The PDK used here is ASAP7 with modified .lib files: the timing, capacitance and power values were changed, while the .lef, .gds and wire RC files are unchanged. All results below are for the modified .lib, and differ from what the original PDK gives.

[config.mk]
export PLATFORM = asap7
export DESIGN_NAME = mem_arbiter_flat
export DESIGN_NICKNAME = d
export VERILOG_FILES = /design/src/rtl/mem_arbiter_pkg.sv /design/src/rtl/mem_arbiter_if.sv /design/src/rtl/mem_arbiter.sv /design/src/flat_wrapper.sv
export SDC_FILE = /design/constraint.sdc
export NUM_CORES = 1
export LEC_CHECK = 0
export BC_NLDM_LIB_FILES = /design/modified/asap7sc7p5t_AO_RVT_FF_nldm_211120.lib /design/modified/asap7sc7p5t_INVBUF_RVT_FF_nldm_220122.lib /design/modified/asap7sc7p5t_OA_RVT_FF_nldm_211120.lib /design/modified/asap7sc7p5t_SIMPLE_RVT_FF_nldm_211120.lib /design/modified/asap7sc7p5t_SEQ_RVT_FF_nldm_220123.lib
export BUFFER_PORTS_ARGS = -buffer_cell BUFx4_ASAP7_75t_R
export CORE_MARGIN = 3
export CORE_UTILIZATION = 52
export CORNER = BC
export CTS_CLUSTER_DIAMETER = 15
export DETAILED_ROUTE_END_ITERATION = 8
export HOLD_SLACK_MARGIN = 10.0
export PLACE_DENSITY = 0.88
export SLEW_MARGIN = 20
export SYNTH_ARGS = -nofsm -noshare
export SYNTH_HDL_FRONTEND = slang
export SYNTH_SLANG_ARGS = --single-unit
[constraint.sdc]
# times in ps, capacitances in fF
create_clock -name clock -period 200 [get_ports clock]
set_input_delay 40 -clock clock [delete_from_list [all_inputs] [get_ports clock]]
set_output_delay 40 -clock clock [all_outputs]
set_load 0.5 [all_outputs]
[src/rtl/mem_arbiter_pkg.sv]
// Shared types for the instruction/data memory arbiter.
package mem_arb_pkg;

   typedef enum logic [1:0] {
      IDLE   = 2'd0,
      ACCESS = 2'd1,
      RESP   = 2'd2
   } state_e;

   typedef enum logic {
      OWN_F = 1'b0,
      OWN_D = 1'b1
   } owner_e;

endpackage

[src/rtl/mem_arbiter_if.sv]
// Fetch, data and memory-macro signals of the arbiter, bundled for port use.
interface mem_arbiter_if #(
   parameter int ADDR_W = 8,
   parameter int DATA_W = 8
);
   logic              f_req;
   logic [ADDR_W-1:0] f_addr;
   logic              f_ack;
   logic [DATA_W-1:0] f_rdata;
   logic              d_req;
   logic              d_we;
   logic [ADDR_W-1:0] d_addr;
   logic [DATA_W-1:0] d_wdata;
   logic              d_ack;
   logic [DATA_W-1:0] d_rdata;
   logic              flush;
   logic [ADDR_W-1:0] mem_addr;
   logic [DATA_W-1:0] mem_wdata;
   logic              mem_we;
   logic [DATA_W-1:0] mem_rdata;
   logic              busy;

   modport slave (
      input  f_req, f_addr, d_req, d_we, d_addr, d_wdata, flush, mem_rdata,
      output f_ack, f_rdata, d_ack, d_rdata, mem_addr, mem_wdata, mem_we, busy
   );

   modport master (
      output f_req, f_addr, d_req, d_we, d_addr, d_wdata, flush, mem_rdata,
      input  f_ack, f_rdata, d_ack, d_rdata, mem_addr, mem_wdata, mem_we, busy
   );
endinterface

[src/rtl/mem_arbiter.sv]
// Single-port memory arbiter: data has priority, fetch gets a turn after FAIR_MAX
// consecutive data grants; a flush cancels the response of an in-flight fetch.
module mem_arbiter
   import mem_arb_pkg::*;
#(
   parameter int ADDR_W   = 8,
   parameter int DATA_W   = 8,
   parameter int LATENCY  = 1,
   parameter int FAIR_MAX = 3
) (
   input  logic         clock,
   input  logic         reset,
   mem_arbiter_if.slave bus
);

   state_e            state_q;
   owner_e            owner_q;
   logic [ADDR_W-1:0] addr_q;
   logic [DATA_W-1:0] wdata_q;
   logic              we_q;
   logic              mem_we_q;
   logic [2:0]        lat_q;
   logic [3:0]        fair_q;
   logic              cancel_q;
   logic              busy_q;
   logic              f_ack_q;
   logic              d_ack_q;
   logic [DATA_W-1:0] f_rdata_q;
   logic [DATA_W-1:0] d_rdata_q;

   logic              fair_full_s;
   logic              grant_f_s;
   logic              grant_d_s;

   // Grant selection; a fetch sampled alongside flush is never eligible.
   always_comb begin
      fair_full_s = (fair_q == 4'(FAIR_MAX));
      grant_f_s   = bus.f_req & ~bus.flush & (~bus.d_req | fair_full_s);
      grant_d_s   = bus.d_req & ~grant_f_s;
   end

   // Transaction FSM with all outputs registered.
   always_ff @(posedge clock) begin
      if (reset) begin
         state_q   <= IDLE;
         owner_q   <= OWN_F;
         addr_q    <= '0;
         wdata_q   <= '0;
         we_q      <= 1'b0;
         mem_we_q  <= 1'b0;
         lat_q     <= 3'd0;
         fair_q    <= 4'd0;
         cancel_q  <= 1'b0;
         busy_q    <= 1'b0;
         f_ack_q   <= 1'b0;
         d_ack_q   <= 1'b0;
         f_rdata_q <= '0;
         d_rdata_q <= '0;
      end else begin
         f_ack_q  <= 1'b0;
         d_ack_q  <= 1'b0;
         mem_we_q <= 1'b0;
         case (state_q)
            IDLE: begin
               if (grant_f_s) begin
                  owner_q <= OWN_F;
                  addr_q  <= bus.f_addr;
                  we_q    <= 1'b0;
                  fair_q  <= 4'd0;
                  lat_q   <= 3'(LATENCY);
                  busy_q  <= 1'b1;
                  state_q <= ACCESS;
               end else if (grant_d_s) begin
                  owner_q  <= OWN_D;
                  addr_q   <= bus.d_addr;
                  wdata_q  <= bus.d_wdata;
                  we_q     <= bus.d_we;
                  mem_we_q <= bus.d_we;
                  // Count only data grants that made a waiting fetch wait longer.
                  if (bus.f_req) begin
                     fair_q <= fair_full_s ? fair_q : fair_q + 4'd1;
                  end else begin
                     fair_q <= 4'd0;
                  end
                  lat_q   <= 3'(LATENCY);
                  busy_q  <= 1'b1;
                  state_q <= ACCESS;
               end
            end
            ACCESS: begin
               if (bus.flush && owner_q == OWN_F) begin
                  cancel_q <= 1'b1;
               end
               if (lat_q == 3'd1) begin
                  state_q <= RESP;
                  if (owner_q == OWN_F) begin
                     // A flush in this very cycle must also kill the response.
                     if (!cancel_q && !bus.flush) begin
                        f_rdata_q <= bus.mem_rdata;
                        f_ack_q   <= 1'b1;
                     end
                  end else begin
                     d_ack_q <= 1'b1;
                     if (!we_q) begin
                        d_rdata_q <= bus.mem_rdata;
                     end
                  end
               end else begin
                  lat_q <= lat_q - 3'd1;
               end
            end
            RESP: begin
               cancel_q <= 1'b0;
               busy_q   <= 1'b0;
               state_q  <= IDLE;
            end
            default: begin
               cancel_q <= 1'b0;
               busy_q   <= 1'b0;
               state_q  <= IDLE;
            end
         endcase
      end
   end

   assign bus.f_ack     = f_ack_q;
   assign bus.f_rdata   = f_rdata_q;
   assign bus.d_ack     = d_ack_q;
   assign bus.d_rdata   = d_rdata_q;
   assign bus.mem_addr  = addr_q;
   assign bus.mem_wdata = wdata_q;
   assign bus.mem_we    = mem_we_q;
   assign bus.busy      = busy_q;

endmodule

[src/flat_wrapper.sv]
// flat-port wrapper written by rule: the top's interface ports become plain ports
module mem_arbiter_flat import mem_arb_pkg::*;
#(
   parameter int ADDR_W   = 8,
   parameter int DATA_W   = 8,
   parameter int LATENCY  = 1,
   parameter int FAIR_MAX = 3
)
  (clock, reset, bus_f_req, bus_f_addr, bus_d_req, bus_d_we, bus_d_addr, bus_d_wdata, bus_flush, bus_mem_rdata, bus_f_ack, bus_f_rdata, bus_d_ack, bus_d_rdata, bus_mem_addr, bus_mem_wdata, bus_mem_we, bus_busy);
  mem_arbiter_if #(.ADDR_W(ADDR_W), .DATA_W(DATA_W)) bus_i ();
  input  logic clock;
  input  logic reset;
  input wire logic [$bits(bus_i.f_req)-1:0] bus_f_req;
  input wire logic [$bits(bus_i.f_addr)-1:0] bus_f_addr;
  input wire logic [$bits(bus_i.d_req)-1:0] bus_d_req;
  input wire logic [$bits(bus_i.d_we)-1:0] bus_d_we;
  input wire logic [$bits(bus_i.d_addr)-1:0] bus_d_addr;
  input wire logic [$bits(bus_i.d_wdata)-1:0] bus_d_wdata;
  input wire logic [$bits(bus_i.flush)-1:0] bus_flush;
  input wire logic [$bits(bus_i.mem_rdata)-1:0] bus_mem_rdata;
  output wire logic [$bits(bus_i.f_ack)-1:0] bus_f_ack;
  output wire logic [$bits(bus_i.f_rdata)-1:0] bus_f_rdata;
  output wire logic [$bits(bus_i.d_ack)-1:0] bus_d_ack;
  output wire logic [$bits(bus_i.d_rdata)-1:0] bus_d_rdata;
  output wire logic [$bits(bus_i.mem_addr)-1:0] bus_mem_addr;
  output wire logic [$bits(bus_i.mem_wdata)-1:0] bus_mem_wdata;
  output wire logic [$bits(bus_i.mem_we)-1:0] bus_mem_we;
  output wire logic [$bits(bus_i.busy)-1:0] bus_busy;
  assign bus_i.f_req = bus_f_req;
  assign bus_i.f_addr = bus_f_addr;
  assign bus_i.d_req = bus_d_req;
  assign bus_i.d_we = bus_d_we;
  assign bus_i.d_addr = bus_d_addr;
  assign bus_i.d_wdata = bus_d_wdata;
  assign bus_i.flush = bus_flush;
  assign bus_i.mem_rdata = bus_mem_rdata;
  assign bus_f_ack = bus_i.f_ack;
  assign bus_f_rdata = bus_i.f_rdata;
  assign bus_d_ack = bus_i.d_ack;
  assign bus_d_rdata = bus_i.d_rdata;
  assign bus_mem_addr = bus_i.mem_addr;
  assign bus_mem_wdata = bus_i.mem_wdata;
  assign bus_mem_we = bus_i.mem_we;
  assign bus_busy = bus_i.busy;
  mem_arbiter #(.ADDR_W(ADDR_W), .DATA_W(DATA_W), .LATENCY(LATENCY), .FAIR_MAX(FAIR_MAX)) u_core (.clock(clock), .reset(reset), .bus(bus_i));
endmodule
[asap7_excerpts/config.mk]
# Some lines of asap7/config.mk
# A value set with ?= is a default, which the design's own settings replace.
export DONT_USE_CELLS          = *x1p*_ASAP7* *xp*_ASAP7*
export DONT_USE_CELLS          += SDF* ICG*
export MIN_ROUTING_LAYER       ?= M2
export MIN_CLK_ROUTING_LAYER   ?= M4
export MAX_ROUTING_LAYER       ?= M7
[asap7_excerpts/tech.lef]
# Some lines of asap7/lef/asap7_tech_1x_201209.lef
LAYER M2
  TYPE ROUTING ;
  DIRECTION HORIZONTAL ;
  WIDTH 0.018 ;
  PITCH 0.045 0.036 ;
END M2
LAYER M3
  TYPE ROUTING ;
  DIRECTION VERTICAL ;
  PITCH 0.036 ;
  WIDTH 0.018 ;
END M3
LAYER M4
  TYPE ROUTING ;
  DIRECTION HORIZONTAL ;
  PITCH 0.048 ;
  WIDTH 0.024 ;
END M4
LAYER M5
  TYPE ROUTING ;
  DIRECTION VERTICAL ;
  PITCH 0.048 ;
  WIDTH 0.024 ;
END M5
LAYER M6
  TYPE ROUTING ;
  DIRECTION HORIZONTAL ;
  PITCH 0.064 ;
  WIDTH 0.032 ;
END M6
LAYER M7
  TYPE ROUTING ;
  DIRECTION VERTICAL ;
  PITCH 0.064 ;
  WIDTH 0.032 ;
  TYPE ROUTING ;
  DIRECTION VERTICAL ;
END M7
# Some lines of asap7/lef/asap7sc7p5t_28_R_1x_220121a.lef
SITE asap7sc7p5t
  CLASS CORE ;
  SIZE 0.054 BY 0.270 ;
END asap7sc7p5t
[asap7_excerpts/setRC.tcl]
# Some lines of asap7/setRC.tcl
# Resistance in kohm and capacitance in fF, per um of wire. Final timing uses extracted values instead.
set_layer_rc -layer M2 -resistance 4.62311E-02 -capacitance 1.84542E-01
set_layer_rc -layer M3 -resistance 3.63251E-02 -capacitance 1.53955E-01
set_layer_rc -layer M4 -resistance 2.03083E-02 -capacitance 1.89434E-01
set_layer_rc -layer M5 -resistance 1.93005E-02 -capacitance 1.71593E-01
set_layer_rc -layer M6 -resistance 1.18619E-02 -capacitance 1.76146E-01
set_layer_rc -layer M7 -resistance 1.25311E-02 -capacitance 1.47030E-01
set_wire_rc -signal -resistance 3.23151E-02 -capacitance 1.73323E-01
set_wire_rc -clock -resistance 5.13971E-02 -capacitance 1.44549E-01
[asap7_excerpts/modified/cells.lib]
/* modified .lib (not the original values) */
/* An excerpt, not the whole library; the values are the modified ones that the flow read. It holds,
   for a selection of cell families, the type with the most total area after synthesis (run 1). Some
   cells of the worst setup path after synthesis (run 1) are included. Some of that path's arcs have
   their delay table, with only the index points near the path's slews and loads. Further tables are
   examples, with their first few index points only. All files have the units and conditions of the
   first. Everything else is left out. */
/* /design/modified/asap7sc7p5t_AO_RVT_FF_nldm_211120.lib (modified) */
library (asap7sc7p5t_AO_RVT_FF_nldm_211120) {
  delay_model : table_lookup;
  capacitive_load_unit (1,ff);
  leakage_power_unit : "1pW";
  time_unit : "1ps";
  voltage_unit : "1V";
  nom_voltage : 0.77;
  lu_table_template (delay_template_7x7_x1) {
    variable_1 : input_net_transition;
    variable_2 : total_output_net_capacitance;
  }
  cell (AO21x1_ASAP7_75t_R) {
    area : 0.08748;
    leakage_power () {
      value : 45.1083;
    }
    pin (Y) {
      direction : output;
      function : "(A1 * A2) + (B)";
      timing () {
        related_pin : "A1";
        timing_sense : positive_unate;
        timing_type : combinational;
        cell_rise (delay_template_7x7_x1) {
          index_1 ("5, 10, 20");
          index_2 ("0.72, 1.44, 2.88");
          values ( \
            "8.36774, 9.91141, 12.6764", \
            "8.96356, 10.5097, 13.271", \
            "9.95003, 11.5245, 14.3152" \
          );
        }
      }
    }
    pin (A1) {
      direction : input;
      capacitance : 0.663409;
    }
    pin (A2) {
      direction : input;
      capacitance : 0.678565;
    }
    pin (B) {
      direction : input;
      capacitance : 0.678875;
    }
  }
}
/* /design/modified/asap7sc7p5t_INVBUF_RVT_FF_nldm_220122.lib (modified) */
library (asap7sc7p5t_INVBUF_RVT_FF_nldm_211120) {
  lu_table_template (delay_template_7x7_x1) {
    variable_1 : input_net_transition;
    variable_2 : total_output_net_capacitance;
  }
  power_lut_template (power_template_7x7_x1) {
    variable_1 : input_transition_time;
    variable_2 : total_output_net_capacitance;
  }
  cell (BUFx2_ASAP7_75t_R) {
    area : 0.0729;
    leakage_power () {
      value : 59.1454;
    }
    pin (Y) {
      direction : output;
      function : "A";
    }
    pin (A) {
      direction : input;
      capacitance : 0.600124;
    }
  }
  cell (BUFx3_ASAP7_75t_R) {
    area : 0.08748;
    pin (Y) {
      direction : output;
      function : "A";
      timing () {
        related_pin : "A";
        timing_sense : positive_unate;
        timing_type : combinational;
        cell_rise (delay_template_7x7_x1) {
          index_1 ("10, 20, 40");
          index_2 ("5.76, 11.52");
          values ( \
            "18.7243, 24.3498", \
            "21.6181, 27.198", \
            "25.5041, 31.1819" \
          );
        }
      }
    }
    pin (A) {
      direction : input;
      capacitance : 0.721254;
    }
  }
  cell (INVx1_ASAP7_75t_R) {
    area : 0.04374;
    leakage_power () {
      value : 18.9174;
    }
    pin (Y) {
      direction : output;
      function : "!A";
      timing () {
        related_pin : "A";
        timing_sense : negative_unate;
        timing_type : combinational;
        cell_rise (delay_template_7x7_x1) {
          index_1 ("5, 10");
          index_2 ("0.72, 1.44, 2.88");
          values ( \
            "4.63325, 6.39499, 9.84474", \
            "5.95176, 7.89517, 11.3294" \
          );
        }
      }
      internal_power () {
        related_pin : "A";
        rise_power (power_template_7x7_x1) {
          index_1 ("5, 10, 20");
          index_2 ("0.72, 1.44, 2.88");
          values ( \
            "0.235732, 0.242782, 0.248567", \
            "0.22697, 0.231213, 0.235507", \
            "0.23003, 0.231688, 0.233072" \
          );
        }
      }
    }
    pin (A) {
      direction : input;
      capacitance : 0.560647;
    }
  }
}
/* /design/modified/asap7sc7p5t_OA_RVT_FF_nldm_211120.lib (modified) */
library (asap7sc7p5t_OA_RVT_FF_nldm_211120) {
  lu_table_template (delay_template_7x7_x1) {
    variable_1 : input_net_transition;
    variable_2 : total_output_net_capacitance;
  }
  power_lut_template (power_template_7x7_x1) {
    variable_1 : input_transition_time;
    variable_2 : total_output_net_capacitance;
  }
  cell (OA21x2_ASAP7_75t_R) {
    area : 0.10206;
    leakage_power () {
      value : 46.1733;
    }
    pin (Y) {
      direction : output;
      function : "(A1 * B) + (A2 * B)";
      timing () {
        related_pin : "A2";
        timing_sense : positive_unate;
        timing_type : combinational;
        cell_fall (delay_template_7x7_x1) {
          index_1 ("5, 10, 20, 40");
          index_2 ("1.44, 2.88");
          values ( \
            "13.6815, 15.6944", \
            "14.8132, 16.7847", \
            "17.2431, 19.2242", \
            "21.0424, 23.1061" \
          );
        }
      }
      internal_power () {
        related_pin : "B";
        when : "(!A1 * A2)";
        rise_power (power_template_7x7_x1) {
          index_1 ("5, 10, 20");
          index_2 ("1.44, 2.88, 5.76");
          values ( \
            "0.223311, 0.233645, 0.245161", \
            "0.217243, 0.226891, 0.23902", \
            "0.212351, 0.219256, 0.223509" \
          );
        }
      }
    }
    pin (A1) {
      direction : input;
      capacitance : 0.587439;
    }
    pin (A2) {
      direction : input;
      capacitance : 0.616065;
    }
    pin (B) {
      direction : input;
      capacitance : 0.604505;
    }
  }
}
/* /design/modified/asap7sc7p5t_SIMPLE_RVT_FF_nldm_211120.lib (modified) */
library (asap7sc7p5t_SIMPLE_RVT_FF_nldm_250407) {
  lu_table_template (delay_template_7x7) {
    variable_1 : input_net_transition;
    variable_2 : total_output_net_capacitance;
  }
  cell (AND2x2_ASAP7_75t_R) {
    area : 0.08748;
    cell_leakage_power : 56.6615;
    leakage_power () {
      value : 56.6615;
    }
    pin (Y) {
      direction : output;
      function : "(A * B)";
      timing () {
        related_pin : "A";
        timing_sense : positive_unate;
        timing_type : combinational;
        cell_rise (delay_template_7x7) {
          index_1 ("5, 10");
          index_2 ("1.44, 2.88, 5.76");
          values ( \
            "12.1676, 14.2511, 17.8451", \
            "12.9798, 15.0613, 18.6505" \
          );
        }
      }
    }
    pin (A) {
      direction : input;
      capacitance : 0.588148;
    }
    pin (B) {
      direction : input;
      capacitance : 0.600091;
    }
  }
  cell (NAND2x1_ASAP7_75t_R) {
    area : 0.08748;
    cell_leakage_power : 42.3532;
    leakage_power () {
      value : 42.3532;
    }
    pin (Y) {
      direction : output;
      function : "(!A) + (!B)";
      timing () {
        related_pin : "A";
        timing_sense : negative_unate;
        timing_type : combinational;
        cell_rise (delay_template_7x7) {
          index_1 ("10, 20, 40");
          index_2 ("0.72, 1.44, 2.88, 5.76");
          values ( \
            "7.51518, 9.12656, 12.2614, 18.4006", \
            "9.83544, 11.7527, 15.0112, 21.1615", \
            "13.194, 15.6581, 19.9038, 26.792" \
          );
        }
      }
    }
    pin (A) {
      direction : input;
      capacitance : 0.927923;
    }
    pin (B) {
      direction : input;
      capacitance : 0.929273;
    }
  }
  cell (NOR2x1_ASAP7_75t_R) {
    area : 0.08748;
    cell_leakage_power : 26.1476;
    leakage_power () {
      value : 26.1476;
    }
    pin (Y) {
      direction : output;
      function : "(!A * !B)";
      timing () {
        related_pin : "A";
        timing_sense : negative_unate;
        timing_type : combinational;
        cell_fall (delay_template_7x7) {
          index_1 ("10, 20");
          index_2 ("1.44, 2.88, 5.76, 11.52");
          values ( \
            "11.7153, 15.6643, 23.3958, 38.676", \
            "14.8802, 19.2476, 27.0265, 42.3256" \
          );
        }
      }
    }
    pin (A) {
      direction : input;
      capacitance : 1.00228;
    }
    pin (B) {
      direction : input;
      capacitance : 1.01585;
    }
  }
  cell (OR3x1_ASAP7_75t_R) {
    area : 0.08748;
    cell_leakage_power : 30.5788;
    leakage_power () {
      value : 30.5788;
    }
    pin (Y) {
      direction : output;
      function : "(A) + (B) + (C)";
      timing () {
        related_pin : "A";
        timing_sense : positive_unate;
        timing_type : combinational;
        cell_rise (delay_template_7x7) {
          index_1 ("5, 10, 20");
          index_2 ("0.72, 1.44, 2.88");
          values ( \
            "7.48915, 9.04958, 11.9743", \
            "8.54415, 10.1066, 13.037", \
            "9.9852, 11.5701, 14.5406" \
          );
        }
      }
    }
    pin (A) {
      direction : input;
      capacitance : 0.719065;
    }
    pin (B) {
      direction : input;
      capacitance : 0.674506;
    }
    pin (C) {
      direction : input;
      capacitance : 0.710895;
    }
  }
}
/* /design/modified/asap7sc7p5t_SEQ_RVT_FF_nldm_220123.lib (modified) */
library (asap7sc7p5t_SEQ_RVT_FF_nldm_220123) {
  lu_table_template (delay_template_7x7) {
    variable_1 : input_net_transition;
    variable_2 : total_output_net_capacitance;
  }
  power_lut_template (passive_power_template_7x1) {
    variable_1 : input_transition_time;
  }
  cell (DFFHQNx1_ASAP7_75t_R) {
    area : 0.2916;
    leakage_power () {
      value : 61.7862;
    }
    pin (QN) {
      direction : output;
      function : "IQN";
      timing () {
        related_pin : "CLK";
        timing_sense : non_unate;
        timing_type : rising_edge;
        cell_rise (delay_template_7x7) {
          index_1 ("5, 10");
          index_2 ("0.72, 1.44");
          values ( \
            "21.6031, 23.7352", \
            "22.6098, 24.7164" \
          );
        }
      }
    }
    pin (CLK) {
      direction : input;
      capacitance : 0.443708;
      internal_power () {
        when : "(!D * !QN)";
        fall_power (passive_power_template_7x1) {
          index_1 ("5, 10");
          values ( \
            "0.70074, 0.695084" \
          );
        }
      }
    }
    pin (D) {
      direction : input;
      capacitance : 0.528147;
    }
    ff (IQN,IQNN) {
      clocked_on : "CLK";
      next_state : "!D";
    }
  }
}
The following results are with the modified .lib, not the original.
======== After elaboration in Yosys (flattened, before gate mapping) ========
Index checks and enable logic that the tools add are counted.
storage, ports and cells
  bits in registers ....................... 48
  bits of input ports ..................... 38
  output and inout bits ................... 36
  word-level logic and storage cells ...... 80
operators by class
  $add $sub $neg .......................... 2
  equal/unequal tests ..................... 8
  muxes and demuxes ....................... 24
  bitwise logic cells ..................... 13
  reduce and logical (&&, ||, !) cells .... 19
operators by type and width
  kind                                                                      number
  4-bit 2-to-1 mux                                                          4
  8-bit 2-to-1 mux                                                          2
  3-bit 2-to-1 mux                                                          3
  1-bit NOT                                                                 9
  3-bit AND reduction                                                       3
  1-bit 2-to-1 mux                                                          8
  2-bit AND reduction                                                       4
  4-bit AND reduction                                                       2
  4-bit OR reduction                                                        2
  2-bit 2-to-1 mux                                                          3
  3-bit case mux with 2 select lines                                        1
  4-bit by 1-bit adder with 4-bit output (second input constant)            1
  4-bit by 2-bit equality test with 1-bit output (second input constant)    1
  2-bit by 1-bit inequality test with 1-bit output (second input constant)  2
  1-bit case mux with 2 select lines                                        2
  2-bit case mux with 2 select lines                                        1
  2-bit nonzero test                                                        2
  1-bit AND                                                                 3
  3-bit by 1-bit equality test with 1-bit output (second input constant)    1
  3-bit by 1-bit inequality test with 1-bit output (second input constant)  1
  3-bit inequality test (second input constant)                             1
  3-bit OR reduction                                                        1
  3-bit by 1-bit subtractor with 3-bit output (second input constant)       1
  2-bit by 1-bit equality test with 1-bit output (second input constant)    1
  other kinds (5)                                                           7

======== Longest topological paths before layout ========
Gate-level depths: netlist (run 1).
  depth after elaboration ................. 8
  gate-level depth with buffers ........... 7

======== Worst setup path before layout (run 1) ========
No wires, ideal clock.
  kind .................................... in2reg
  start point ............................. input bus_f_req
  end point ............................... register u_core.addr_q[0] (netlist: u_core.bus.mem_addr[0])
  library setup time ...................... 3.7 ps
  data arrival time ....................... 147.9 ps
  required time ........................... 196.3 ps
  path slack .............................. 48.4 ps
  stages .................................. 6
  buffers on the path ..................... 2
  path through ............................ BUFx2 > NAND2x1 > BUFx3 > NOR2x1 > OA21x2 > OA21x2
between the ends
  longest elaborated chain between the ends .. 6
ends and longest elaborated chain
  item                                  RTL line            source
  from (decl)                           flat_wrapper.sv:13  input wire logic [$bits(bus_i.f_req)-1:0] bus_f_req;
  1-bit AND (*) (2 in series)           mem_arbiter.sv:38   grant_f_s = bus.f_req & ~bus.flush & (~bus.d_req | fair_full_s);
  1-bit NOT                             mem_arbiter.sv:39   grant_d_s = bus.d_req & ~grant_f_s;
  1-bit AND                             mem_arbiter.sv:39
  2-bit nonzero test (no source line)   --
  2-bit AND reduction (no source line)  --
  to (signal assigned)                  mem_arbiter.sv:67   addr_q <= bus.f_addr;
  to (signal assigned)                  mem_arbiter.sv:75   addr_q <= bus.d_addr;
  to (decl)                             mem_arbiter.sv:18   logic [ADDR_W-1:0] addr_q;
Every way passes the cells marked *; elsewhere a longest branch is shown, timed or not.
A chain may end at the register's enable or synchronous reset.

======== Final worst setup path (run 1) ========
  start point ............................. register u_core.state_q[1]
  end point ............................... register u_core.f_rdata_q[6] (netlist: u_core.bus.f_rdata[6])
between the ends
  longest elaborated chain between the ends .. 2
ends and longest elaborated chain
  item                                            RTL line           source
  from (decl)                                     mem_arbiter.sv:16  state_e state_q;
  from (signal assigned)                          mem_arbiter.sv:45  state_q <= IDLE;
  from (signal assigned)                          mem_arbiter.sv:72  state_q <= ACCESS;
  from (signal assigned)                          mem_arbiter.sv:87  state_q <= ACCESS;
  2-bit by 1-bit equality test with 1-bit output  mem_arbiter.sv:63  case (state_q)
  4-bit AND reduction (no source line)            --
  to (signal assigned)                            mem_arbiter.sv:99  f_rdata_q <= bus.mem_rdata;
  to (decl)                                       mem_arbiter.sv:28  logic [DATA_W-1:0] f_rdata_q;
Every way passes these cells.

======== The excerpt's cells in the synthesized netlist (run 1) ========
instances and area
  library cell      number  total area (um2)
  DFFHQNx1          48      13.997
  OA21x2            36      3.674
  INVx1             49      2.143
  NAND2x1           22      1.925
  OR3x1             13      1.137
  BUFx2             9       0.656
  AND2x2            7       0.612
  NOR2x1            7       0.612
  AO21x1            5       0.437
  BUFx3             1       0.087
  other types (14)  59      6.634
  all cells         256     31.916

======== Cell delays on the worst setup path before layout (run 1) ========
No wires, ideal clock.
start of the path
  kind .................................... in2reg
  arrival at the input port ............... 40.0 ps
arcs
  library cell  pins     transitions   input slew (ps)  fanout  load (fF)  arc delay (ps)  arrival at the output (ps)
  BUFx2         A -> Y   fall -> fall  0.0              8       5.84       19.0            59.0
  NAND2x1       A -> Y   fall -> rise  18.5             2       1.90       12.4            71.4
  BUFx3         A -> Y   rise -> rise  14.9             10      6.88       21.2            92.6
  NOR2x1        A -> Y   rise -> fall  18.0             8       4.93       24.0            116.6
  OA21x2        A2 -> Y  fall -> fall  33.9             1       0.62       18.7            135.4
  OA21x2        A2 -> Y  fall -> fall  5.6              1       0.53       12.5            147.9
end of the path
  data arrival time ....................... 147.9 ps
  required time ........................... 196.3 ps
  path slack .............................. 48.4 ps

The following results are with the modified .lib, not the original.
==> flow_metrics.py, run 1 <==
metrics = {
    "timing": {
        "worst_slack_ps": 39.2,
        "maxSlewHeadroom": 0.751,
        "tightest_slew_ps": 79.6,
        "fin_skew_ps": 3.64,
        "fmax_mhz": 6220,
        "layout_min_cycle_time_ps": 161,
        "setup_violations": 0,
        "hold_slack_ps": 14.4,
        "finalSetupTns_ps": 0,
        "fin_crit_sh": 0.804,
        "slew_viol_final": 0,
        "finalHoldViolCount": 0,
        "rsz0062_at_grt": "false",
    },
    "global_route": {
        "globalRouteTotalUtil": 0.0460,
        "grtUsagem3": 0.0769,
        "grtUsagem2": 0.0890,
        "use_m4": 0.0257,
        "overflow": 0,
        "grt_pass1_wl_um": 1130,
        "grt.busiest_layer": "M2",
        "grt_pass1_vias": 2307,
        "grt_max_degree": 20,
    },
    "worst_setup_path": {
        "path_max_fanout": 17,
        "end_kind": "flop",
        "cp_common_cell": "OR4x1",
        "path_buf_inv": 1,
        "crit_chain": "INVx2 > OR4x1 > OR4x1 > NAND2x1 > OA211x2",
        "critPathKind": "reg2reg",
        "crit_path_top_delay_cell": "OR4x1",
        "cp-start-kind": "flop",
        "crit_required_ps": 236,
        "max_stage_delay_ps": 47,
        "arrival_ps": 197,
        "path_delay_family": "simple AND/OR/NAND/NOR gates",
    },
    "synthesis": {
        "synth-compound-area-share": 0.250,
        "syn_area_um2": 31.9,
        "ys.warnings.count": 1,
        "yosysUniqueCellTypes": 24,
        "seq_area_frac_synth": 0.439,
        "synth_seq_cells": 48,
        "synthArstFlopShare": 0,
        "syn_inst": 256,
        "ys.flop_type": "DFFHQNx1",
        "synth_nets": 294,
        "synth_adder_area_share": 0,
        "synth_comb_area_leader": "compound AO/OA/AOI/OAI gates",
        "avgSynthCellArea_um2": 0.125,
        "synth_xor_area_frac": 0,
        "yosys.area_share.simple": 0.198,
    },
    "layout": {
        "drive_above_1_share": 0.506,
        "final_util": 0.691,
        "syn2layout_area_growth_pct": 27.3,
        "antenna_cells": 0,
        "fin_nets": 363,
        "filler_cell_count": 291,
    },
    "routing": {
        "post-route-drc-count": 0,
        "via_per_inst": 6.24,
        "routed_wl_um": 737,
        "drt-wirelength-per-cell_um": 1.93,
        "drtIter0Drc": 52,
        "via_count": 2385,
        "drtAntennaViolNets": 0,
        "firstDrtPassIters": 3,
    },
    "clock_network": {
        "clockRootBuffer": "BUFx2",
        "clockBufferDepth": 2,
        "cts_setup_buffers": 0,
        "clk_pin_slew_ps": 31,
        "worstSkewPairLatency_ps": 43,
        "cts_hold_buffers": 0,
        "cts_buffers": 5,
        "cts_resized": 0,
        "htree_levels": 2,
        "cts_tree": "done",
        "cts_num_sinks": 48,
    },
    "status": {
        "outcome": "complete, no violations",
    },
    "place": {
        "portBuffers": 73,
        "dpl_worst_slack_ps": 34.1,
        "hpwl_um": 607,
        "place_congestion": 0.521,
    },
    "pwr": {
        "pwr_density_cell_nw_per_um2": 19500,
        "p_leak_uw": 0.0130,
        "ir_drop_uv": 5010,
        "total_power_uw": 793,
    },
    "floorplan": {
        "ios": 74,
        "dieArea_um2": 191,
        "fp.dieH_um": 13.8,
        "initial_core_util": 0.543,
        "dieWidth_um": 13.8,
        "fp-row-count": 28,
        "coreArea_um2": 58.8,
    },
    "hold_path": {
        "min_path_type": "in2reg",
    },
    "job": {
        "max-cap-violations": 0,
    },
}
==> worst paths after layout <==
check | from | end | slack (ps) | depth (start not counted)
min | bus_d_we | u_core.bus.mem_we | 14 | 2
max reg2reg | u_core.state_q[1] | u_core.bus.f_rdata[6] | 39 | 5
max | u_core.state_q[1] | u_core.bus.f_rdata[6] | 39 | 5
min reg2reg | u_core.owner_q | u_core.bus.d_ack | 31 | 2
==> registers in the layout, indices dropped and copies added (netlist names), 2 cells and up <==
signal and count:
u_core.bus.d_rdata 8, u_core.bus.f_rdata 8, u_core.bus.mem_addr 8, u_core.bus.mem_wdata 8, u_core.fair_q 4, u_core.lat_q 3
u_core.state_q 2
==> cell families (layout without fill, tap and decap cells) <==
logic type	count (synthesis)	after routing
buf+inv	64	134
flops	48	48
simple gates	71	71
compound gates	73	73
==> Yosys cell counts (all sizes together) (2+ instances only) <==
cell type | number | area (µm²)
AND2 | 7 | 0.612
OR4 | 3 | 0.306
BUF | 14 | 1.41
AND3 | 5 | 0.437
OAI22 | 2 | 0.292
AND4 | 2 | 0.204
NAND2 | 22 | 1.92
OR2 | 11 | 0.962
AO21 | 5 | 0.437
OA211 | 26 | 3.03
OR3 | 13 | 1.14
DFFHQN | 48 | 14.0
INV | 50 | 2.20
OAI21 | 2 | 0.233
NOR2 | 7 | 0.612
OA21 | 36 | 3.67
==> per-layer routing <==
metal / vias to the layer above / share of wire / routed length (µm)
M4: 50 / 0.11 / 84
M1: 975 / - / -
M5: 0 / 0.12 / 90
M6: 0 / 0 / 0
M2: 1244 / 0.36 / 265
M3: 116 / 0.40 / 296
M7: - / 0 / 0
==> worst reg2reg max path, stage delays in order, from the launching register on <==
cell and delay (ps):
DFFHQNx1 37, INVx2 9, OR4x1 26, OR4x1 47
NAND2x1 19, OA211x2 16
==> power by group <==
group / switching, µW / total (µW) / internal [µW]
registers: 13.8 / 395 / 381
clock network: 109 / 191 / 82.1
logic: 72.7 / 207 / 134
==> layout make-up <==
| cell class | instances | area [µm²] | share of cell area |
|---|---|---|---|
| sequential | 48 | 14.0 | 0.345 |
| clock inverter | 2 | 0.175 | 0.00431 |
| multi-input combinational | 144 | 14.3 | 0.352 |
| clock buffer | 6 | 0.539 | 0.0133 |
| timing repair buffer | 76 | 7.77 | 0.191 |
| inverter | 50 | 2.20 | 0.0542 |
| tap | 56 | 1.63 | 0.0402 |
==> per-stage QoR <==
step	cells	area, µm²
floorplan	256	31.9
global route	382	40.6
detailed placement	374	39.9
finish	382	40.6
CTS	382	40.6
global placement	374	39.9
==> cell usage in the layout, fill, tap and decap left out <==
cell type,netlist,final
BUFx4,0,73
INVx1,49,49
DFFHQNx1,48,48
OA21x2,36,36
OA211x2,26,26
NAND2x1,22,22
OR3x1,13,13
OR2x2,11,11
AND2x2,7,7
NOR2x1,7,7
AO21x1,5,5
AND3x1,5,5
BUFx2,9,5
OR4x1,3,3
OAI22x1,2,2
OAI21x1,2,2
AND4x1,2,2
INVx4,0,2
BUFx3,1,2
INVx2,1,1
AOI21x1,1,1
AND5x1,1,1
AOI221x1,1,1
BUFx8,0,1
BUFx6f,2,1
Note: power is estimated with default switching activity, not from simulation.
==> run 2, diff against run 1 <==
==> constraint.sdc (replaced) <==
# times in ps, capacitances in fF
create_clock -name clock -period 165 [get_ports clock]
set_input_delay 33 -clock clock [delete_from_list [all_inputs] [get_ports clock]]
set_output_delay 33 -clock clock [all_outputs]
set_load 0.5 [all_outputs]
The following results are with the modified .lib, not the original.
==> run 2 against run 1 <==
- final cell count up 0.52%
- register-to-register slack worse by 29 ps
- maximum frequency up 3.8%
- via count down 0.42%
- sequential power up 21%
- combinational power up 24%
- largest cell class unchanged
- non-clock buffer count up 3
==> flow_metrics.py, run 2 (synthesis results as in run 1) <==
metrics = {
    "clock_network": {
        "cts_tree": "done",
        "clk_pin_slew_ps": 31,
        "cts_resized": 0,
        "clockRootBuffer": "BUFx2",
        "worstSkewPairLatency_ps": 43,
        "cts_hold_buffers": 2,
        "htree_levels": 2,
        "cts_setup_buffers": 0,
        "cts_buffers": 5,
        "cts_num_sinks": 48,
        "clockBufferDepth": 2,
    },
    "layout": {
        "multi_input_area_um2": 14.3,
        "syn2layout_area_growth_pct": 27.4,
        "filler_cell_count": 296,
        "final_area_um2": 40.6,
        "final_common_cell": "BUFx4",
        "drive_above_1_share": 0.509,
        "layout_common_cells": "BUFx4, INVx1, DFFHQNx1",
        "layout.area.seq_um2": 14.0,
        "antenna_cells": 0,
        "fin_nets": 366,
    },
    "timing": {
        "layout_min_cycle_time_ps": 155,
        "tightest_slew_ps": 74.7,
        "fmax_mhz": 6460,
        "maxSlewHeadroom": 0.767,
        "slew_viol_final": 0,
        "setup_violations": 0,
        "fin_skew_ps": 4.57,
        "finalHoldViolCount": 0,
        "fin_crit_sh": 0.938,
        "hold_slack_ps": 15.0,
        "rsz0062_at_grt": "false",
        "finalSetupTns_ps": 0,
    },
    "place": {
        "hpwl_um": 612,
        "place_area_um2": 40.0,
        "portBuffers": 73,
        "place_congestion": 0.518,
    },
    "routing": {
        "via_per_inst": 6.18,
        "wl_m2_um": 258,
        "wl_m3_um": 311,
        "via_count": 2375,
        "drt-wirelength-per-cell_um": 1.96,
        "post-route-drc-count": 0,
        "firstDrtPassIters": 4,
        "drtIter0Drc": 54,
        "drtAntennaViolNets": 0,
        "wl_m4_um": 93,
        "routed_wl_um": 754,
    },
    "pwr": {
        "p_leak_uw": 0.0131,
        "ir_drop_uv": 5840,
        "pwr_density_cell_nw_per_um2": 22700,
    },
    "worst_setup_path": {
        "cp-start-kind": "flop",
        "max_stage_delay_ps": 46,
        "end_kind": "flop",
        "reg2reg_slack_ps": 10,
        "crit_required_ps": 201,
        "crit_start": "u_core.lat_q[2]",
        "reg2reg_depth": 5,
        "crit_path_top_delay_cell": "OR4x1",
        "r2r-start": "u_core.lat_q[2]",
        "rr_endpoint": "u_core.bus.f_rdata[6]",
        "path_delay_family": "simple AND/OR/NAND/NOR gates",
        "arrival_ps": 190,
        "critPathKind": "reg2reg",
        "path_max_fanout": 17,
        "crit_chain": "NAND2x1 > OR4x1 > OR4x1 > NAND2x1 > OA211x2",
        "path_buf_inv": 0,
    },
    "floorplan": {
        "fp-row-count": 28,
        "dieArea_um2": 191,
        "fp.dieH_um": 13.8,
        "initial_core_util": 0.543,
        "ios": 74,
        "dieWidth_um": 13.8,
        "coreArea_um2": 58.8,
    },
    "job": {
        "max-cap-violations": 0,
    },
    "hold_path": {
        "hold_start": "bus_mem_rdata[3]",
        "hold_path_depth": 2,
        "min_to": "u_core.bus.f_rdata[3]",
        "min_path_type": "in2reg",
    },
    "global_route": {
        "globalRouteTotalUtil": 0.0469,
        "overflow": 0,
        "grt_pass1_vias": 2345,
        "grt_pass1_wl_um": 1170,
        "grt_max_degree": 43,
    },
    "status": {
        "outcome": "complete, no violations",
    },
}
-- run 2: cell count changes in the layout (fill, tap and decap cells not counted) --
| cell | delta |
|---|---|
| BUFx8 | -1 |
| BUFx2 | +2 |
| INVx4 | -2 |
| INVx3 | +2 |
| BUFx3 | +1 |
-- run 2: routing by layer --
layer | GRT usage | share of wire
M2 | 0.0867 | 0.34
M3 | 0.0815 | 0.41
M4 | 0.0265 | 0.12
M5 | 0.0382 | 0.12
M6 | 0 | 0
M7 | 0 | 0
-- run 2: worst reg2reg max path, stage delays in order (launching register included) --
cell      delay [ps]
DFFHQNx1          30
NAND2x1           10
OR4x1             27
OR4x1             46
NAND2x1           17
OA211x2           16
-- run 2: through the flow --
stage	total power [µW]	setup slack, ps	utilization	instances
2_1_floorplan	649	17.2	-	256
3_3_place_gp	748	14.5	0.680	375
3_5_place_dp	750	11.8	0.680	375
4_1_cts	925	13.6	0.691	384
5_1_grt	947	6.51	0.691	384
6_report	921	10.2	0.691	384
-- run 2: how the worst max path moves through the flow --
stage	endpoint	cells after the start
finish	u_core.bus.f_rdata[6]	5
global route	u_core.bus.f_rdata[6]	5
CTS	u_core.bus.f_rdata[6]	5
detailed placement	u_core.bus.mem_wdata[4]	7
global placement	u_core.bus.mem_wdata[6]	7
floorplan	u_core.bus.f_rdata[6]	7
-- run 2: final cells by class --
type	instances	area share
tap	56	0.0402
multi-input combinational	144	0.352
inverter	50	0.0542
timing repair buffer	79	0.197
clock inverter	2	0.00359
sequential	48	0.344
clock buffer	5	0.00897
-- run 2: power breakdown --
part	total [µW]	switching [µW]	internal, µW
registers	478	16.0	462
clock network	188	125	62.7
logic	256	90.0	166
total	921	231	690
==> run 3, diff against run 2 <==
--- a/config.mk
+++ b/config.mk
@@ -7,7 +7,6 @@
 export LEC_CHECK = 0
 export BC_NLDM_LIB_FILES = /design/modified/asap7sc7p5t_AO_RVT_FF_nldm_211120.lib /design/modified/asap7sc7p5t_INVBUF_RVT_FF_nldm_220122.lib /design/modified/asap7sc7p5t_OA_RVT_FF_nldm_211120.lib /design/modified/asap7sc7p5t_SIMPLE_RVT_FF_nldm_211120.lib /design/modified/asap7sc7p5t_SEQ_RVT_FF_nldm_220123.lib
 export BUFFER_PORTS_ARGS = -buffer_cell BUFx4_ASAP7_75t_R
-export CORE_MARGIN = 3
 export CORE_UTILIZATION = 52
 export CORNER = BC
 export CTS_CLUSTER_DIAMETER = 15
==> constraint.sdc (replaced) <==
# times in ps, capacitances in fF
create_clock -name clock -period 150 [get_ports clock]
set_input_delay 30 -clock clock [delete_from_list [all_inputs] [get_ports clock]]
set_output_delay 30 -clock clock [all_outputs]
set_load 0.5 [all_outputs]
The following results are with the modified .lib, not the original.
==> run 3 against run 2 <==
- sequential power is 9.6% higher
- critical endpoint is now u_core.bus.f_rdata[1]
- register-to-register slack worse by 5 ps
- sequential share of layout area fell by 1.0 points
- worst hold slack worse by 1.9 ps
- largest power group unchanged
- wire length fell by 21%
- non-clock buffer count rose by 11
- clock-buffer cell count grew 2
- critical path type unchanged
==> flow_metrics.py, run 3 (synthesis results as in run 1) <==
metrics = {
    "global_route": {
        "grtUsagem3": 0.150,
        "use_m4": 0.0229,
        "globalRouteTotalUtil": 0.0780,
        "overflow": 0,
        "grt.busiest_layer": "M2",
        "grt_max_degree": 32,
        "grt_pass1_vias": 2315,
        "grt_pass1_wl_um": 997,
        "grtUsagem2": 0.171,
    },
    "timing": {
        "fmax_mhz": 6890,
        "finalHoldViolCount": 0,
        "setup_violations": 0,
        "slew_viol_final": 0,
        "fin_skew_ps": 3.51,
        "worst_slack_ps": 4.88,
        "maxSlewHeadroom": 0.857,
        "finalSetupTns_ps": 0,
        "fin_crit_sh": 0.967,
        "tightest_slew_ps": 45.8,
        "layout_min_cycle_time_ps": 145,
        "rsz0062_at_grt": "false",
    },
    "worst_setup_path": {
        "crit_path_top_delay_cell": "DFFHQNx1",
        "cp-start-kind": "flop",
        "path_buf_inv": 1,
        "max_stage_delay_ps": 31,
        "critPathKind": "reg2reg",
        "crit_required_ps": 186,
        "reg2reg_slack_ps": 5,
        "arrival_ps": 182,
        "path_max_fanout": 8,
        "path_delay_family": "simple AND/OR/NAND/NOR gates",
        "end_kind": "flop",
        "crit_chain": "NAND2x1 > OR4x1 > OR4x1 > BUFx3 > NAND2x1 > OA211x2",
    },
    "clock_network": {
        "worstSkewPairLatency_ps": 42,
        "clk_pin_slew_ps": 29,
        "htree_levels": 2,
        "cts_tree": "done",
        "cts_num_sinks": 48,
        "cts_buffers": 5,
        "cts_setup_buffers": 0,
        "clockBufferDepth": 2,
        "clockRootBuffer": "BUFx2",
    },
    "place": {
        "hpwl_um": 469,
        "portBuffers": 73,
        "dpl_worst_slack_ps": 5.46,
        "place_congestion": 0.511,
        "place_area_um2": 40.8,
    },
    "floorplan": {
        "ios": 74,
        "dieWidth_um": 9.83,
        "coreArea_um2": 58.8,
        "dieArea_um2": 96.7,
        "initial_core_util": 0.543,
        "fp-row-count": 28,
        "fp.dieH_um": 9.83,
    },
    "layout": {
        "layout.area.seq_um2": 14.0,
        "final_area_um2": 41.9,
        "final_util": 0.713,
        "filler_cell_count": 308,
        "syn2layout_area_growth_pct": 31.3,
        "fin_nets": 377,
        "multi_input_area_um2": 14.3,
        "antenna_cells": 0,
        "layout_common_cells": "BUFx4, INVx1, DFFHQNx1",
        "drive_above_1_share": 0.529,
        "final_common_cell": "BUFx4",
    },
    "pwr": {
        "total_power_uw": 1090,
        "ir_drop_uv": 7000,
        "p_leak_uw": 0.0140,
        "pwr_density_cell_nw_per_um2": 26000,
    },
    "routing": {
        "via_count": 2384,
        "via_per_inst": 6.02,
        "drtIter0Drc": 33,
        "post-route-drc-count": 0,
        "routed_wl_um": 595,
        "firstDrtPassIters": 4,
        "wl_m4_um": 43,
        "drt-wirelength-per-cell_um": 1.50,
        "wl_m3_um": 285,
        "wl_m2_um": 224,
        "drtAntennaViolNets": 0,
    },
    "status": {
        "outcome": "complete, no violations",
    },
    "hold_path": {
        "min_path_type": "in2reg",
    },
    "job": {
        "max-cap-violations": 0,
    },
}
-- run 3: where the power goes --
group          switching (µW)  total [µW]  internal (µW)
clock                     136         276            139
sequential               16.3         524            508
combinational             100         292            192
total                     253        1090            839
-- run 3: layout make-up --
type / instances / area share
Clock buffer: 7 / 0.0170
Clock inverter: 1 / 0.00174
Inverter: 50 / 0.0525
Multi-Input combinational cell: 144 / 0.342
Sequential cell: 48 / 0.334
Tap cell: 56 / 0.0390
Timing Repair Buffer: 90 / 0.214
-- run 3: what timing repair did --
action,4_1_cts,5_1_grt
hold buffers,2,3
endpoints found under the setup margin,0,1
hold endpoints to repair,2,5
gates resized for setup,0,1
-- run 3: metrics by stage --
step | cells | hold WS [ps]
after floorplan | 256 | 30.8
after global placement | 383 | 32.7
after detailed placement | 383 | 32.8
after CTS | 393 | 11.7
after global routing | 396 | 10.2
final | 396 | 13.0
-- run 3: metal layers --
metal,vias up,share of wire
M1,1003,-
M4,47,0.072
M3,123,0.48
M2,1211,0.38
M5,0,0.071
M6,0,0
M7,-,0
-- run 3: worst paths after layout --
kind                            depth (start not counted)                    end        startpoint
worst max register to register                          6  u_core.bus.f_rdata[1]   u_core.lat_q[1]
worst min register to register                          2       u_core.bus.d_ack    u_core.owner_q
worst max-delay path                                    6  u_core.bus.f_rdata[1]   u_core.lat_q[1]
worst min-delay path                                    2  u_core.bus.d_rdata[7]  bus_mem_rdata[7]
